This run uses the ASAP7 PDK with modified .lib files. The gates' delay, capacitance and power values were changed, so the results differ from those of the original ASAP7. The other PDK files (.lef, .gds, wire RC) are unchanged.

==> config.mk <==
export PLATFORM = asap7
export DESIGN_NAME = if_fetch_queue
export DESIGN_NICKNAME = d
export VERILOG_FILES = /design/src/rtl/fetch_pkg.sv /design/src/rtl/sync_fifo.sv /design/src/rtl/if_fetch_queue.sv
export SDC_FILE = /design/constraint.sdc
export NUM_CORES = 1
export LEC_CHECK = 0
export BC_NLDM_LIB_FILES = /design/modified/asap7sc7p5t_AO_RVT_FF_nldm_211120.lib /design/modified/asap7sc7p5t_INVBUF_RVT_FF_nldm_220122.lib /design/modified/asap7sc7p5t_OA_RVT_FF_nldm_211120.lib /design/modified/asap7sc7p5t_SIMPLE_RVT_FF_nldm_211120.lib /design/modified/asap7sc7p5t_SEQ_RVT_FF_nldm_220123.lib
export BUFFER_PORTS_ARGS = -buffer_cell BUFx2_ASAP7_75t_R
export CELL_PAD_IN_SITES_DETAIL_PLACEMENT = 2
export CELL_PAD_IN_SITES_GLOBAL_PLACEMENT = 2
export CORE_UTILIZATION = 35
export CORNER = BC
export DETAILED_ROUTE_END_ITERATION = 12
export PLACE_DENSITY_LB_ADDON = 0.08
export SYNTH_ARGS = -nofsm -noshare
export SYNTH_HDL_FRONTEND = slang
export SYNTH_HIERARCHICAL = 1
export SYNTH_MINIMUM_KEEP_SIZE = 0
export SYNTH_SLANG_ARGS = --single-unit
==> constraint.sdc <==
# times in ps, capacitances in fF
create_clock -name clk -period 330 [get_ports clk]
set_clock_uncertainty 5 [all_clocks]
set_input_delay 0 -clock clk [delete_from_list [all_inputs] [get_ports clk]]
set_output_delay 0 -clock clk [all_outputs]
set_load 2 [all_outputs]
==> src/rtl/fetch_pkg.sv <==
// Shared fetch-stage types and constants.
// Used by the fetch queue and its consumers.
package fetch_pkg;

   localparam logic [31:0] RESET_PC_DEF = 32'h1C00_0000;
   localparam int          INST_BYTES   = 4;

   typedef struct packed {
      logic [31:0] pc;
      logic [31:0] inst;
   } if_id_bus_t;

endpackage

==> src/rtl/sync_fifo.sv <==
// Synchronous FIFO with wrap-bit pointers.
// A clear empties it without touching stored data.
module sync_fifo #(
   parameter int WIDTH = 64,
   parameter int DEPTH = 4
) (
   input  logic                     clk,
   input  logic                     reset,
   input  logic                     clear,
   input  logic                     push,
   input  logic                     pop,
   input  logic [WIDTH-1:0]         wdata,
   output logic [WIDTH-1:0]         rdata,
   output logic [$clog2(DEPTH):0]   count
);

   localparam int AW = $clog2(DEPTH);

   logic [AW:0]       wr_ptr;
   logic [AW:0]       rd_ptr;
   logic [WIDTH-1:0]  mem [DEPTH];

   // Pointer and storage update; clear wins over push/pop.
   always_ff @(posedge clk or negedge reset) begin
      if (!reset) begin
         wr_ptr <= '0;
         rd_ptr <= '0;
         for (int i = 0; i < DEPTH; i++) begin
            mem[i] <= '0;
         end
      end else if (clear) begin
         wr_ptr <= '0;
         rd_ptr <= '0;
      end else begin
         if (push) begin
            mem[wr_ptr[AW-1:0]] <= wdata;
            wr_ptr              <= wr_ptr + 1'b1;
         end
         if (pop) begin
            rd_ptr <= rd_ptr + 1'b1;
         end
      end
   end

   assign rdata = mem[rd_ptr[AW-1:0]];
   assign count = wr_ptr - rd_ptr;

endmodule

==> src/rtl/if_fetch_queue.sv <==
// Instruction fetch: PC, credit-limited requests,
// and a FIFO of {pc, inst} pairs towards decode.
module if_fetch_queue
   import fetch_pkg::*;
#(
   parameter int                ADDR_W   = 32,
   parameter logic [ADDR_W-1:0] RESET_PC = ADDR_W'(RESET_PC_DEF),
   parameter int                INST_W   = 32,
   parameter int                DEPTH    = 4
) (
   input  logic                       clk,
   input  logic                       reset,
   output logic                       inst_req,
   output logic [ADDR_W-1:0]          inst_addr,
   input  logic [INST_W-1:0]          inst_rdata,
   input  logic                       redirect_valid,
   input  logic [ADDR_W-1:0]          redirect_pc,
   output logic                       out_valid,
   input  logic                       out_ready,
   output logic [ADDR_W+INST_W-1:0]   data_bus,
   output logic [$clog2(DEPTH):0]     fifo_level
);

   localparam int CW = $clog2(DEPTH) + 1;

   logic [ADDR_W-1:0] pc;
   logic [ADDR_W-1:0] inflight_pc;
   logic              inflight;
   logic [CW-1:0]     count;
   logic [CW-1:0]     room;
   logic              push;
   logic              pop;

   assign pop  = out_valid & out_ready;
   assign push = inflight & ~redirect_valid;

   // Entries committed once the in-flight response and pop land.
   assign room = count + CW'(inflight) - CW'(pop);

   assign inst_req  = reset & ~redirect_valid
                    & (room < CW'(DEPTH));
   assign inst_addr = pc;

   // PC advance, in-flight tracking and redirect restart.
   always_ff @(posedge clk or negedge reset) begin
      if (!reset) begin
         pc          <= RESET_PC;
         inflight    <= 1'b0;
         inflight_pc <= '0;
      end else begin
         inflight <= inst_req;
         if (redirect_valid) begin
            pc <= redirect_pc & ~ADDR_W'(3);
         end else if (inst_req) begin
            inflight_pc <= pc;
            pc          <= pc + ADDR_W'(INST_BYTES);
         end
      end
   end

   sync_fifo #(
      .WIDTH (ADDR_W + INST_W),
      .DEPTH (DEPTH)
   ) u_fifo (
      .clk   (clk),
      .reset (reset),
      .clear (redirect_valid),
      .push  (push),
      .pop   (pop),
      .wdata ({inflight_pc, inst_rdata}),
      .rdata (data_bus),
      .count (count)
   );

   assign out_valid  = (count != '0);
   assign fifo_level = count;

   // Credit must keep a push away from a full, non-draining FIFO.
   full_push_a : assert property (
      @(posedge clk) disable iff (!reset)
      !(push && !pop && count == CW'(DEPTH))
   );

endmodule

==> asap7_excerpts/config.mk <==
# Excerpt of asap7/config.mk
# The design's config.mk overrides what is set with ?=.
export DONT_USE_CELLS          = *x1p*_ASAP7* *xp*_ASAP7*
export DONT_USE_CELLS          += SDF* ICG*
export IO_PLACER_H             ?= M4
export IO_PLACER_V             ?= M5
export PLACE_DENSITY ?= 0.60
export MIN_ROUTING_LAYER       ?= M2
export MIN_CLK_ROUTING_LAYER   ?= M4
export MAX_ROUTING_LAYER       ?= M7
==> asap7_excerpts/tech.lef <==
# Excerpt of asap7/lef/asap7_tech_1x_201209.lef
LAYER M1
  TYPE ROUTING ;
  DIRECTION VERTICAL ;
  PITCH 0.036 ;
  WIDTH 0.018 ;
END M1
LAYER M2
  TYPE ROUTING ;
  DIRECTION HORIZONTAL ;
  WIDTH 0.018 ;
  PITCH 0.045 0.036 ;
END M2
LAYER M3
  TYPE ROUTING ;
  DIRECTION VERTICAL ;
  PITCH 0.036 ;
  WIDTH 0.018 ;
END M3
LAYER M4
  TYPE ROUTING ;
  DIRECTION HORIZONTAL ;
  PITCH 0.048 ;
  WIDTH 0.024 ;
END M4
LAYER M5
  TYPE ROUTING ;
  DIRECTION VERTICAL ;
  PITCH 0.048 ;
  WIDTH 0.024 ;
END M5
LAYER M6
  TYPE ROUTING ;
  DIRECTION HORIZONTAL ;
  PITCH 0.064 ;
  WIDTH 0.032 ;
END M6
LAYER M7
  TYPE ROUTING ;
  DIRECTION VERTICAL ;
  PITCH 0.064 ;
  WIDTH 0.032 ;
  TYPE ROUTING ;
  DIRECTION VERTICAL ;
END M7
# Excerpt of asap7/lef/asap7sc7p5t_28_R_1x_220121a.lef
SITE asap7sc7p5t
  CLASS CORE ;
  SIZE 0.054 BY 0.270 ;
END asap7sc7p5t
==> asap7_excerpts/setRC.tcl <==
# Excerpt of asap7/setRC.tcl
# kohm/um and fF/um, for estimates until the routed wires are extracted.
set_layer_rc -layer M2 -resistance 4.62311E-02 -capacitance 1.84542E-01
set_layer_rc -layer M3 -resistance 3.63251E-02 -capacitance 1.53955E-01
set_layer_rc -layer M4 -resistance 2.03083E-02 -capacitance 1.89434E-01
set_layer_rc -layer M5 -resistance 1.93005E-02 -capacitance 1.71593E-01
set_layer_rc -layer M6 -resistance 1.18619E-02 -capacitance 1.76146E-01
set_layer_rc -layer M7 -resistance 1.25311E-02 -capacitance 1.47030E-01
set_wire_rc -signal -resistance 3.23151E-02 -capacitance 1.73323E-01
set_wire_rc -clock -resistance 5.13971E-02 -capacitance 1.44549E-01
==> asap7_excerpts/modified/cells.lib <==
/* modified .lib (not the original values) */
/* An excerpt, not the whole library; the values are the modified ones that the flow read. It holds,
   for a selection of cell families, the type with the most total area after synthesis of run 1. It
   also covers part of the worst setup path after layout of run 1. Some of that path's arcs have
   their delay table, with only the index points near the path's slews and loads. Where several
   tables fit an arc's edges, the slowest sets its delay; tables that set no delay on this path are
   left out. Further tables are examples, with their first few index points only. All files have the
   units and conditions of the first. Everything else is left out. */
/* /design/modified/asap7sc7p5t_AO_RVT_FF_nldm_211120.lib (modified) */
library (asap7sc7p5t_AO_RVT_FF_nldm_211120) {
  delay_model : table_lookup;
  capacitive_load_unit (1,ff);
  leakage_power_unit : "1pW";
  time_unit : "1ps";
  voltage_unit : "1V";
  input_threshold_pct_fall : 50;
  input_threshold_pct_rise : 50;
  nom_voltage : 0.77;
  output_threshold_pct_fall : 50;
  output_threshold_pct_rise : 50;
  slew_lower_threshold_pct_fall : 10;
  slew_lower_threshold_pct_rise : 10;
  slew_upper_threshold_pct_fall : 90;
  slew_upper_threshold_pct_rise : 90;
  lu_table_template (delay_template_7x7_x1) {
    variable_1 : input_net_transition;
    variable_2 : total_output_net_capacitance;
  }
  power_lut_template (power_template_7x7_x1) {
    variable_1 : input_transition_time;
    variable_2 : total_output_net_capacitance;
  }
  cell (AO21x1_ASAP7_75t_R) {
    area : 0.08748;
    leakage_power () {
      value : 106.62;
    }
    pin (Y) {
      direction : output;
      function : "(A1 * A2) + (B)";
      max_capacitance : 46.08;
      timing () {
        related_pin : "B";
        timing_sense : positive_unate;
        timing_type : combinational;
        when : "(!A1 * A2)";
        cell_rise (delay_template_7x7_x1) {
          index_1 ("5, 10");
          index_2 ("0.72, 1.44");
          values ( \
            "5.99894, 7.23707", \
            "6.86244, 8.08427" \
          );
        }
      }
      internal_power () {
        related_pin : "B";
        when : "(!A1 * !A2)";
        rise_power (power_template_7x7_x1) {
          index_1 ("5, 10");
          index_2 ("0.72, 1.44, 2.88");
          values ( \
            "0.117089, 0.122598, 0.127375", \
            "0.111467, 0.116, 0.120944" \
          );
        }
      }
    }
    pin (A1) {
      direction : input;
      capacitance : 0.489806;
    }
    pin (A2) {
      direction : input;
      capacitance : 0.500997;
    }
    pin (B) {
      direction : input;
      capacitance : 0.501226;
    }
  }
}
/* /design/modified/asap7sc7p5t_INVBUF_RVT_FF_nldm_220122.lib (modified) */
library (asap7sc7p5t_INVBUF_RVT_FF_nldm_211120) {
  lu_table_template (delay_template_7x7_x1) {
    variable_1 : input_net_transition;
    variable_2 : total_output_net_capacitance;
  }
  cell (BUFx2_ASAP7_75t_R) {
    area : 0.0729;
    leakage_power () {
      value : 80.0203;
    }
    pin (Y) {
      direction : output;
      function : "A";
      max_capacitance : 92.16;
      timing () {
        related_pin : "A";
        timing_sense : positive_unate;
        timing_type : combinational;
        cell_rise (delay_template_7x7_x1) {
          index_1 ("5, 10, 20");
          index_2 ("1.44, 2.88");
          values ( \
            "8.72644, 10.2991", \
            "9.775, 11.3437", \
            "11.6332, 13.1921" \
          );
        }
      }
    }
    pin (A) {
      direction : input;
      capacitance : 0.628976;
    }
  }
  cell (INVx1_ASAP7_75t_R) {
    area : 0.04374;
    leakage_power () {
      value : 22.8313;
    }
    pin (Y) {
      direction : output;
      function : "!A";
      max_capacitance : 46.08;
      timing () {
        related_pin : "A";
        timing_sense : negative_unate;
        timing_type : combinational;
        cell_rise (delay_template_7x7_x1) {
          index_1 ("5, 10, 20");
          index_2 ("0.72, 1.44");
          values ( \
            "4.06697, 5.61338", \
            "5.22433, 6.9302", \
            "6.86221, 9.12813" \
          );
        }
      }
    }
    pin (A) {
      direction : input;
      capacitance : 0.724739;
    }
  }
}
/* /design/modified/asap7sc7p5t_OA_RVT_FF_nldm_211120.lib (modified) */
library (asap7sc7p5t_OA_RVT_FF_nldm_211120) {
  lu_table_template (delay_template_7x7_x1) {
    variable_1 : input_net_transition;
    variable_2 : total_output_net_capacitance;
  }
  cell (OA211x2_ASAP7_75t_R) {
    area : 0.11664;
    leakage_power () {
      value : 83.5012;
    }
    pin (Y) {
      direction : output;
      function : "(A1 * B * C) + (A2 * B * C)";
      max_capacitance : 92.16;
      timing () {
        related_pin : "B";
        timing_sense : positive_unate;
        timing_type : combinational;
        when : "(A1 * !A2 * C)";
        cell_rise (delay_template_7x7_x1) {
          index_1 ("40, 80, 160");
          index_2 ("1.44, 2.88, 5.76");
          values ( \
            "16.1531, 17.9208, 20.8718", \
            "19.0156, 20.8422, 23.8276", \
            "22.1795, 24.1383, 27.2226" \
          );
        }
      }
    }
    pin (A1) {
      direction : input;
      capacitance : 0.449168;
    }
    pin (A2) {
      direction : input;
      capacitance : 0.473448;
    }
    pin (B) {
      direction : input;
      capacitance : 0.362724;
    }
    pin (C) {
      direction : input;
      capacitance : 0.371227;
    }
  }
}
/* /design/modified/asap7sc7p5t_SIMPLE_RVT_FF_nldm_211120.lib (modified) */
library (asap7sc7p5t_SIMPLE_RVT_FF_nldm_250407) {
  lu_table_template (delay_template_7x7) {
    variable_1 : input_net_transition;
    variable_2 : total_output_net_capacitance;
  }
  power_lut_template (power_template_7x7) {
    variable_1 : input_transition_time;
    variable_2 : total_output_net_capacitance;
  }
  cell (AND5x1_ASAP7_75t_R) {
    area : 0.11664;
    cell_leakage_power : 43.2413;
    leakage_power () {
      value : 43.2413;
    }
    pin (Y) {
      direction : output;
      function : "(A * B * C * D * E)";
      max_capacitance : 368.64;
      timing () {
        related_pin : "A";
        timing_sense : positive_unate;
        timing_type : combinational;
        cell_rise (delay_template_7x7) {
          index_1 ("5, 10, 20");
          index_2 ("5.76, 11.52");
          values ( \
            "36.3678, 51.3449", \
            "37.4504, 52.4168", \
            "39.8198, 54.8008" \
          );
        }
      }
      internal_power () {
        related_pin : "E";
        rise_power (power_template_7x7) {
          index_1 ("5, 10, 20");
          index_2 ("5.76, 11.52, 23.04");
          values ( \
            "0.276339, 0.277624, 0.270792", \
            "0.271933, 0.272402, 0.267453", \
            "0.266859, 0.268652, 0.261605" \
          );
        }
      }
    }
    pin (A) {
      direction : input;
      capacitance : 0.492229;
    }
    pin (B) {
      direction : input;
      capacitance : 0.453304;
    }
    pin (C) {
      direction : input;
      capacitance : 0.452075;
    }
    pin (D) {
      direction : input;
      capacitance : 0.451794;
    }
    pin (E) {
      direction : input;
      capacitance : 0.487552;
    }
  }
  cell (FAx1_ASAP7_75t_R) {
    area : 0.20412;
    cell_leakage_power : 145.43;
    leakage_power () {
      value : 145.43;
    }
    pin (CON) {
      direction : output;
      function : "(!A * !B) + (!A * !CI) + (!B * !CI)";
      max_capacitance : 46.08;
      timing () {
        related_pin : "A";
        timing_sense : negative_unate;
        timing_type : combinational;
        cell_rise (delay_template_7x7) {
          index_1 ("5, 10");
          index_2 ("0.72, 1.44, 2.88");
          values ( \
            "11.7987, 14.9738, 21.2543", \
            "12.9363, 16.1221, 22.4212" \
          );
        }
      }
    }
    pin (SN) {
      direction : output;
      function : "(A * B * !CI) + (A * !B * CI) + (!A * B * CI) + (!A * !B * !CI)";
      max_capacitance : 46.08;
    }
    pin (A) {
      direction : input;
      capacitance : 2.26804;
    }
    pin (B) {
      direction : input;
      capacitance : 2.4886;
    }
    pin (CI) {
      direction : input;
      capacitance : 1.83293;
    }
  }
  cell (NAND2x1_ASAP7_75t_R) {
    area : 0.08748;
    cell_leakage_power : 61.3392;
    leakage_power () {
      value : 61.3392;
    }
    pin (Y) {
      direction : output;
      function : "(!A) + (!B)";
      max_capacitance : 46.08;
    }
    pin (A) {
      direction : input;
      capacitance : 1.20846;
    }
    pin (B) {
      direction : input;
      capacitance : 1.21022;
    }
  }
  cell (NAND2x2_ASAP7_75t_R) {
    area : 0.1458;
    pin (Y) {
      direction : output;
      function : "(!A) + (!B)";
      max_capacitance : 92.16;
      timing () {
        related_pin : "A";
        timing_sense : negative_unate;
        timing_type : combinational;
        cell_rise (delay_template_7x7) {
          index_1 ("160, 320");
          index_2 ("1.44, 2.88, 5.76");
          values ( \
            "35.2186, 41.2119, 51.4979", \
            "52.0126, 59.7156, 72.7266" \
          );
        }
      }
    }
    pin (A) {
      direction : input;
      capacitance : 2.35098;
    }
    pin (B) {
      direction : input;
      capacitance : 2.48837;
    }
  }
  cell (NOR2x1_ASAP7_75t_R) {
    area : 0.08748;
    cell_leakage_power : 32.5698;
    leakage_power () {
      value : 32.5698;
    }
    pin (Y) {
      direction : output;
      function : "(!A * !B)";
      max_capacitance : 46.08;
      timing () {
        related_pin : "A";
        timing_sense : negative_unate;
        timing_type : combinational;
        cell_rise (delay_template_7x7) {
          index_1 ("5, 10, 20");
          index_2 ("0.72, 1.44, 2.88");
          values ( \
            "5.28561, 6.75721, 9.63547", \
            "6.23502, 7.75359, 10.6463", \
            "7.45817, 9.26872, 12.4829" \
          );
        }
      }
    }
    pin (A) {
      direction : input;
      capacitance : 1.1766;
    }
    pin (B) {
      direction : input;
      capacitance : 1.19253;
    }
  }
  cell (OR4x1_ASAP7_75t_R) {
    area : 0.10206;
    cell_leakage_power : 52.5834;
    leakage_power () {
      value : 52.5834;
    }
    pin (Y) {
      direction : output;
      function : "(A) + (B) + (C) + (D)";
      max_capacitance : 46.08;
      timing () {
        related_pin : "A";
        timing_sense : positive_unate;
        timing_type : combinational;
        cell_rise (delay_template_7x7) {
          index_1 ("5, 10");
          index_2 ("0.72, 1.44, 2.88");
          values ( \
            "7.75321, 9.35404, 12.3563", \
            "8.86101, 10.4638, 13.4748" \
          );
        }
      }
    }
    pin (A) {
      direction : input;
      capacitance : 0.538683;
    }
    pin (B) {
      direction : input;
      capacitance : 0.503189;
    }
    pin (C) {
      direction : input;
      capacitance : 0.502114;
    }
    pin (D) {
      direction : input;
      capacitance : 0.516963;
    }
  }
  cell (TIEHIx1_ASAP7_75t_R) {
    area : 0.04374;
    cell_leakage_power : 0.648635;
    leakage_power () {
      value : 0.648635;
    }
    pin (H) {
      direction : output;
      function : "1";
    }
  }
  cell (XNOR2x2_ASAP7_75t_R) {
    area : 0.16038;
    cell_leakage_power : 104.968;
    leakage_power () {
      value : 104.968;
    }
    pin (Y) {
      direction : output;
      function : "(A * B) + (!A * !B)";
      max_capacitance : 92.16;
      timing () {
        related_pin : "A";
        timing_sense : non_unate;
        timing_type : combinational;
        cell_rise (delay_template_7x7) {
          index_1 ("5, 10, 20");
          index_2 ("1.44, 2.88, 5.76");
          values ( \
            "18.8691, 20.9325, 24.6369", \
            "19.9205, 21.9888, 25.6895", \
            "21.7607, 23.8263, 27.5366" \
          );
        }
      }
    }
    pin (A) {
      direction : input;
      capacitance : 1.21211;
    }
    pin (B) {
      direction : input;
      capacitance : 1.13606;
    }
  }
}
/* /design/modified/asap7sc7p5t_SEQ_RVT_FF_nldm_220123.lib (modified) */
library (asap7sc7p5t_SEQ_RVT_FF_nldm_220123) {
  lu_table_template (delay_template_7x7) {
    variable_1 : input_net_transition;
    variable_2 : total_output_net_capacitance;
  }
  power_lut_template (passive_power_template_7x1) {
    variable_1 : input_transition_time;
  }
  cell (DFFASRHQNx1_ASAP7_75t_R) {
    area : 0.37908;
    leakage_power () {
      value : 156.35;
    }
    pin (QN) {
      direction : output;
      function : "IQN";
      max_capacitance : 46.08;
      timing () {
        related_pin : "CLK";
        timing_sense : non_unate;
        timing_type : rising_edge;
        cell_fall (delay_template_7x7) {
          index_1 ("5, 10");
          index_2 ("1.44, 2.88");
          values ( \
            "45.2936, 52.3674", \
            "47.0152, 54.0898" \
          );
        }
      }
    }
    pin (CLK) {
      direction : input;
      capacitance : 0.513215;
      internal_power () {
        when : "(!D * !RESETN * !SETN * !QN)";
        rise_power (passive_power_template_7x1) {
          index_1 ("5, 10");
          values ( \
            "0.204045, 0.201093" \
          );
        }
      }
    }
    pin (D) {
      direction : input;
      capacitance : 0.635898;
    }
    pin (RESETN) {
      direction : input;
      capacitance : 0.818967;
    }
    pin (SETN) {
      direction : input;
      capacitance : 1.18775;
    }
    ff (IQN,IQNN) {
      clear : "!SETN";
      clocked_on : "CLK";
      next_state : "!D";
      preset : "!RESETN";
    }
  }
}
The following results are with the modified .lib, not the original.
# == The excerpt's cells in the synthesized netlist of run 1 ==
# synth_cells_by_type
cell_type,count,area_um2
DFFASRHQNx1,323,122.443
AND5x1,195,22.745
AO21x1,218,19.071
INVx1,330,14.434
BUFx2,146,10.643
OA211x2,77,8.981
NAND2x1,95,8.311
NOR2x1,78,6.823
OR4x1,15,1.531
XNOR2x2,7,1.123
FAx1,1,0.204
TIEHIx1,2,0.087
types not in the excerpt (27),443,47.181
total,1930,263.577

# == Cell delays on the worst setup path of the routed design of run 1 ==
# Extracted parasitics: loads include the wires, and delays are computed at the effective capacitance, not at the whole load.
# layout_launch
path_kind,register to output
launch_clk_at_ps,45.6
# layout_path_arcs
cell_type,pins,edge_in_out,input_wire_delay_ps,input_slew_ps,fanout,load_cap_fF,arc_delay_ps,out_arrival_ps
DFFASRHQNx1,CLK->QN,rise->fall,0.0,8.8,2,2.45,51.4,97.1
BUFx6f,A->Y,fall->fall,0.3,28.1,127,129.49,22.3,119.6
BUFx6f,A->Y,fall->fall,23.0,113.4,131,134.48,25.6,168.2
NAND2x2,A->Y,fall->rise,112.0,350.6,1,1.02,52.9,333.1
OA211x2,B->Y,rise->rise,0.2,51.0,1,0.70,16.0,349.3
AO21x1,B->Y,rise->rise,0.1,9.4,1,1.00,7.2,356.6
BUFx2,A->Y,rise->rise,0.1,6.5,1,2.36,9.9,366.5
# layout_capture
arrival_time_ps,366.9
required_time_ps,325.0
setup_slack_ps,-41.9

The following results are with the modified .lib, not the original.
==> reports/qor.txt, run 1 <==
Result of the run: finished with violations
Failing checks: max-slew violations, negative setup slack
Yosys Warn Count: 33
Fraction of the mapped netlist area in compound gates: 20.7%
Cell occurring most often along the worst timing path: BUFx6f_ASAP7_75t_R
Launch instance of the worst min-delay path: redirect_pc[26]
CP Capture Type: output port
Setup CP Type: reg -> out
Total Routed Length: 8.37 mm
Instance count of the mapped netlist: 1930
Fraction of the mapped netlist area in adder cells: 0.0774%
Arrival time worst endpoint: 367 ps
Largest cells by area after synthesis: DFFASRHQNx1_ASAP7_75t_R 46%, AND5x1_ASAP7_75t_R 8.6%, AO21x1_ASAP7_75t_R 7.2%, AO21x2_ASAP7_75t_R 6.8%, INVx1_ASAP7_75t_R 5.5%
Total I/O pin count: 169
Iteration-0 DRC count of the detailed router: 423
Reported leakage power: 0.147 uW
Total count of hold-check failures in the final report: 0
Longest individual stage delay on the worst path: 53 ps
Highest-delay cell along the critical path: NAND2x2_ASAP7_75t_R
Sort of element at the start of the critical path: flip-flop
Peak Freq: 2690 MHz
Async set-reset flop share out of synthesis: 100%
HPWL after detailed placement: 4.16 mm
ANT cells: 0
Top cell type by total area after synthesis: DFFASRHQNx1_ASAP7_75t_R
Bufs on Longest Clock Path: 3
Initial Util: 35.3%
Gr ovfl total: 0
Number of max-slew violations in the final report: 59
Fraction of layout instances using a drive strength above 1: 37.1%
Share of the clock period used by the worst path: 113%
Hold Path End: inst_addr[26]
Share of Yosys cell area claimed by the top area cell type: 46.5%
Cells after DPL: 2491
Cell area power density: 12200 mW/mm2
Reg-to-reg slack, setup: 35 ps
Final Setup Violations: 26
Tot GR Track Use: 11.4%
CTS tree: built
Buffer cell driving the clock tree root: BUFx8_ASAP7_75t_R
Most used DFF post-synth: DFFASRHQNx1_ASAP7_75t_R
Fraction of synthesized cell area in xor and xnor cells: 0.548%
Detailed-routing iteration count for the pre-antenna-repair pass: 4
Clock-pin slew of the registers on the worst-case setup and hold paths: 12 ps
Layout area overhead: 22.6%
Global-route wire length before repair: 12.6 mm
Largest net degree at the start of global routing: 136
Die width: 29.4 um
Dominant combinational cell family by area after synthesis: compound AO/OA/AOI/OAI gates
Critical path data required time: 325 ps
Source-to-sink clock delay at the later pin of the worst-skew pair: 48 ps
Post-synthesis instance area: 264 um2
Actual slew at the worst max-slew pin: 359 ps
Max_slew headroom: -12.1%
Antenna Violating Nets Remaining: 0
Maximum fanout count along the critical path: 131
Die H: 29.4 um
Die Footprint: 867 um2
Number of I/O port buffers: 164
Worst setup slack after layout: -41.9 ps
Depth of the worst hold-timing path: 9
Worst hold path type: in -> reg
Post-route DRC: 0
Minimum clock period after layout: 372 ps
Final GP Congestion: 0.539
Endpoint of the worst-slack reg-to-reg timing path: inflight_pc[27]
Yosys reg bits: 323
Post-synthesis area per instance: 0.137 um2
Maximum ir drop on the vdd rail: 5320 uV
Vias/cell: 7.49
Detailed-route wire length per cell: 2.81 um
Total CTS buffers: 19
Core Util, Final: 43.3%
Top library cells by usage in the layout, fill and taps aside: 624 x BUFx2_ASAP7_75t_R, 329 x INVx1_ASAP7_75t_R, 323 x DFFASRHQNx1_ASAP7_75t_R, 323 x TIEHIx1_ASAP7_75t_R, 218 x AO21x1_ASAP7_75t_R
Cell-by-cell listing of the critical path: BUFx6f -> BUFx6f -> NAND2x2 -> OA211x2 -> AO21x1 -> BUFx2
Reg2reg path depth: 12
Pre-CTS setup slack: 35.8 ps
Reg2reg start: u_fifo/rd_ptr[0]
Count of non-filler cells in the finished layout: 2979
Count of H-tree levels built during CTS: 1
# Max-Cap Violations: 0
Final TNS setup: -576 ps
Area of the placeable core: 747 um2
Via Count: 22300
Post-synth cell types: 39
Number of nets in the final layout: 2784
Most frequent standard cell in the layout excluding fill and tap cells: BUFx2_ASAP7_75t_R
Sequential fraction of the synthesis area: 46.5%
Simple logic cell fraction of the synthesized area: 19.2%
Number of core rows: 101
Number of sinks driven by the clock tree: 323
Via count of the first global-routing pass: 21600
[cell usage after synthesis, types with 7 or more instances]
cell type	number
OA21x2_ASAP7_75t_R	33
INVx1_ASAP7_75t_R	330
AO21x1_ASAP7_75t_R	218
BUFx4f_ASAP7_75t_R	8
OR4x1_ASAP7_75t_R	15
AND3x1_ASAP7_75t_R	8
NOR2x1_ASAP7_75t_R	78
BUFx2_ASAP7_75t_R	146
AO221x1_ASAP7_75t_R	21
BUFx6f_ASAP7_75t_R	30
AND4x1_ASAP7_75t_R	68
OR3x1_ASAP7_75t_R	14
AO21x2_ASAP7_75t_R	176
OA211x2_ASAP7_75t_R	77
NAND2x1_ASAP7_75t_R	95
DFFASRHQNx1_ASAP7_75t_R	323
AND2x2_ASAP7_75t_R	11
BUFx3_ASAP7_75t_R	36
AND5x1_ASAP7_75t_R	195
XNOR2x2_ASAP7_75t_R	7
[metal layers]
layer	GRT usage, %	wire (um)
M7	0	0
M6	0	0
M5	1.18	112
M4	2.15	576
M3	24.8	4320
M2	27.0	3360
[cell type report]
class | count | area (um2)
sequential | 323 | 122
tie | 333 | 14.6
multi-input combinational | 1049 | 107
timing repair buffer | 655 | 49.6
tap | 253 | 7.38
clock buffer | 32 | 7.38
inverter | 334 | 14.8
fill | 4918 | 423
[worst max-delay path, delay by kind of cell (launching register included)]
| family | cells | cell delay [ps] |
|---|---|---|
| and+or+nand+nor | 1 | 53 |
| AOI/OAI and AO/OA | 2 | 23 |
| DFF | 1 | 51 |
| buffers and inverters | 3 | 58 |
[worst max-delay path by stage]
stage	start	endpoint	slack, ps	cells after the start
5_1_grt	u_fifo/rd_ptr[1]	data_bus[22]	-40	6
3_5_place_dp	u_fifo/rd_ptr[0]	inflight_pc[28]	36	9
3_3_place_gp	u_fifo/rd_ptr[0]	inflight_pc[28]	42	9
6_report	u_fifo/rd_ptr[1]	data_bus[22]	-42	6
2_1_floorplan	u_fifo/rd_ptr[0]	inst_addr[25]	1	13
4_1_cts	u_fifo/rd_ptr[0]	inst_req	20	8
[power by group]
part	internal, uW	switching (uW)
clock	377	549
sequential	953	181
combinational	791	1100
total	2120	1830
[flip-flops by register name, indices dropped and copies added (netlist names)]
signal and count:
u_fifo/mem 256, inflight_pc 30, inst_addr 30, u_fifo/rd_ptr 3, u_fifo/wr_ptr 3, inflight 1
[metrics by stage]
stage          total power [uW]  instance area [um2]  hold slack [ps]
6_report                   3950                  323             5.07
5_1_grt                    4130                  323             3.42
4_1_cts                    3940                  323            0.371
3_5_place_dp               2910                  282            -3.18
3_3_place_gp               2890                  282            -4.69
2_1_floorplan              2460                  278            -33.9
[cells by family (layout without fill, tap and decap cells)]
family | Yosys count | after routing
other | 3 | 333
adder cells (fa/ha/maj) | 1 | 1
XOR/XNOR | 9 | 9
AND/OR/NAND/NOR | 497 | 497
AO/OA/AOI/OAI | 542 | 542
buffers and inverters | 555 | 1021
flip-flops | 323 | 323
[timing repair]
item                                    in CTS  in global routing
pin swaps                                    1                  0
endpoints found under the hold margin      391                  0
setup buffers                                2                  0
resized for setup                            0                  3
hold buffers                               455                  0
endpoints found under the setup margin       1                 15
Power figures use the tool's default switching activity.
==> run 2, diff against run 1 <==
--- a/config.mk
+++ b/config.mk
@@ -9,6 +9,7 @@
 export BUFFER_PORTS_ARGS = -buffer_cell BUFx2_ASAP7_75t_R
 export CELL_PAD_IN_SITES_DETAIL_PLACEMENT = 2
 export CELL_PAD_IN_SITES_GLOBAL_PLACEMENT = 2
+export CORE_ASPECT_RATIO = 0.6
 export CORE_UTILIZATION = 35
 export CORNER = BC
 export DETAILED_ROUTE_END_ITERATION = 12
==> constraint.sdc (replaced) <==
# times in ps, capacitances in fF
create_clock -name clk -period 330 [get_ports clk]
set_clock_uncertainty 5 [all_clocks]
set_input_delay 49.5 -clock clk [delete_from_list [all_inputs] [get_ports clk]]
set_output_delay 49.5 -clock clk [all_outputs]
set_load 2 [all_outputs]
The following results are with the modified .lib, not the original.
==> reports/qor.txt, run 2 (synthesis gave the netlist of run 1 again) <==
Total Routed Length: 7.79 mm (-6.9%)
Final GP Congestion: 0.538 (-0.19%)
Number of core rows: 78 (-23%)
Bufs on Longest Clock Path: 3 (unchanged)
Number of flip-flops under the largest register name: 256 (unchanged)
Total I/O pin count: 169 (unchanged)
CTS tree: built
Maximum fanout count along the critical path: 144 (+9.9%)
Die width: 37.4 um (+27%)
Cells after DPL: 2437 (-2.2%)
Buffer cell driving the clock tree root: BUFx8_ASAP7_75t_R
Peak Freq: 2930 MHz (+9.0%)
Most flop-heavy register: u_fifo/mem
HPWL after detailed placement: 4.30 mm (+3.2%)
Die H: 23.3 um (-21%)
Source-to-sink clock delay at the later pin of the worst-skew pair: 49 ps (about the same)
Actual slew at the worst max-slew pin: 240 ps (-119 ps)
Reported leakage power: 0.132 uW (-10%)
Gate family responsible for the most delay along the worst path: buffers and inverters
Longest individual stage delay on the worst path: 50 ps (-3 ps)
Final hold slack: 1.20 ps (-3.87 ps)
Cell-by-cell listing of the critical path: BUFx3 -> BUFx24 -> BUFx24 -> NAND2x1 -> OA211x2 -> AO21x1 -> BUFx2
Final Setup Violations: 21 (-19%)
Largest net degree at the start of global routing: 258 (+90%)
Number of I/O port buffers: 164 (unchanged)
Cell area power density: 13200 mW/mm2 (+8.3%)
Worst setup slack after layout: -11.3 ps (+30.6 ps)
Layout area overhead: 11.2%
Final non-filler cell area: 293 um2 (-9.3%)
Arrival time worst endpoint: 287 ps (-80 ps)
Dpl cell area: 281 um2 (-0.45%)
ANT cells: 0 (unchanged)
Cell occurring most often along the worst timing path: BUFx24_ASAP7_75t_R
Die Footprint: 870 um2 (+0.41%)
Gr ovfl total: 0 (unchanged)
Via Count: 20300 (-8.9%)
Via count of the first global-routing pass: 19200 (-11%)
Tot GR Track Use: 10.4% (-0.98 points)
Number of sinks driven by the clock tree: 323 (unchanged)
Max_slew headroom: 25.0% (+37 points)
Iteration-0 DRC count of the detailed router: 612 (+45%)
Post-route DRC: 0 (unchanged)
Reg-to-reg slack, setup: 56 ps (+21 ps)
# Max-Cap Violations: 0 (unchanged)
Detailed-routing iteration count for the pre-antenna-repair pass: 4 (unchanged)
Clock-pin slew of the registers on the worst-case setup and hold paths: 16 ps (+4 ps)
Setup CP Type: reg -> out
Initial Util: 35.4% (+0.081 points)
Tot Pwr: 3880 uW (-1.8%)
Worst hold path type: in -> reg
Vias/cell: 8.12 (+8.3%)
Detailed-route wire length per cell: 3.11 um (+11%)
CP Capture Type: output port
Share of the clock period used by the worst path: 103% (-9.3 points)
Most frequent standard cell in the layout excluding fill and tap cells: INVx1_ASAP7_75t_R
Count of H-tree levels built during CTS: 1 (unchanged)
Maximum ir drop on the vdd rail: 3840 uV (-28%)
Critical path data required time: 276 ps (-49 ps)
Total count of hold-check failures in the final report: 0 (unchanged)
Top library cells by usage in the layout, fill and taps aside: 329 x INVx1_ASAP7_75t_R, 323 x DFFASRHQNx1_ASAP7_75t_R, 323 x TIEHIx1_ASAP7_75t_R
Fraction of layout instances using a drive strength above 1: 26.3% (-11 points)
Failing checks: negative setup slack
Count of non-filler cells in the finished layout: 2505 (-16%)
Area of the placeable core: 745 um2 (-0.23%)
Sort of element at the start of the critical path: flip-flop
Result of the run: finished with violations
Number of nets in the final layout: 2370 (-15%)
CP Buf/Inv Count: 4 (+1)
Number of max-slew violations in the final report: 0 (-100%)
Pre-CTS setup slack: 24.5 ps (-11.3 ps)
Total CTS buffers: 18 (-1)
Minimum clock period after layout: 341 ps (-30.6 ps)
Global-route wire length before repair: 11.4 mm (-9.2%)
Highest-delay cell along the critical path: DFFASRHQNx1_ASAP7_75t_R
Antenna Violating Nets Remaining: 0 (unchanged)
==> run 2: per-stage QoR <==
step | utilization, % | setup TNS [ps]
2_1_floorplan | - | 0
3_3_place_gp | 37.7 | 0
3_5_place_dp | 37.7 | 0
4_1_cts | 39.0 | 0
5_1_grt | 39.3 | -259
6_report | 39.3 | -145
==> run 2: worst min-delay path, stage by stage <==
cell	delay [ps]
BUFx2_ASAP7_75t_R	7
AO32x1_ASAP7_75t_R	7
AO21x1_ASAP7_75t_R	7
==> run 2: repair_timing <==
| item | CTS | global route |
|---|---|---|
| pin swaps | 1 | 16 |
| endpoints found under the setup margin | 1 | 35 |
| gates resized for setup | 4 | 17 |
| endpoints found under the hold margin | 50 | 1 |
| cloned | 1 | 2 |
| setup buffers | 3 | 3 |
| hold buffers | 29 | 1 |
==> run 2: final timing paths <==
check | startpoint | endpoint | cells after the start
max | u_fifo/rd_ptr[1] | data_bus[8] | 7
max in group asynchronous | reset | inst_addr[27] | 5
max reg2reg | u_fifo/wr_ptr[0] | inst_addr[6] | 11
min in group asynchronous | reset | inst_addr[28] | 3
min reg2reg | inflight_pc[11] | inflight_pc[11] | 1
min | redirect_pc[18] | inst_addr[18] | 3
==> run 2: area by class of cell <==
class                           count  area (um2)
Clock buffer                       26        6.79
Clock inverter                      2       0.306
Fill cell                        4511         452
Inverter                          334        14.8
Multi-Input combinational cell   1049         108
Sequential cell                   323         122
Tap cell                          196        5.72
Tie cell                          333        14.6
Timing Repair Buffer              241        20.5
Timing Repair inverter              1      0.0583
==> run 2: power breakdown <==
| group | switching [uW] | internal [uW] |
|---|---|---|
| Sequential | 185 | 952 |
| Clock | 568 | 359 |
| Combinational | 1070 | 749 |
==> run 2: routing by layer <==
layer | vias up | global-route usage (%) | wire [um]
M7 | - | 0 | 0
M6 | 0 | 0 | 0
M5 | 0 | 1.64 | 203
M4 | 193 | 1.80 | 494
M3 | 959 | 21.1 | 3730
M2 | 12100 | 26.1 | 3360
M1 | 7109 | - | -
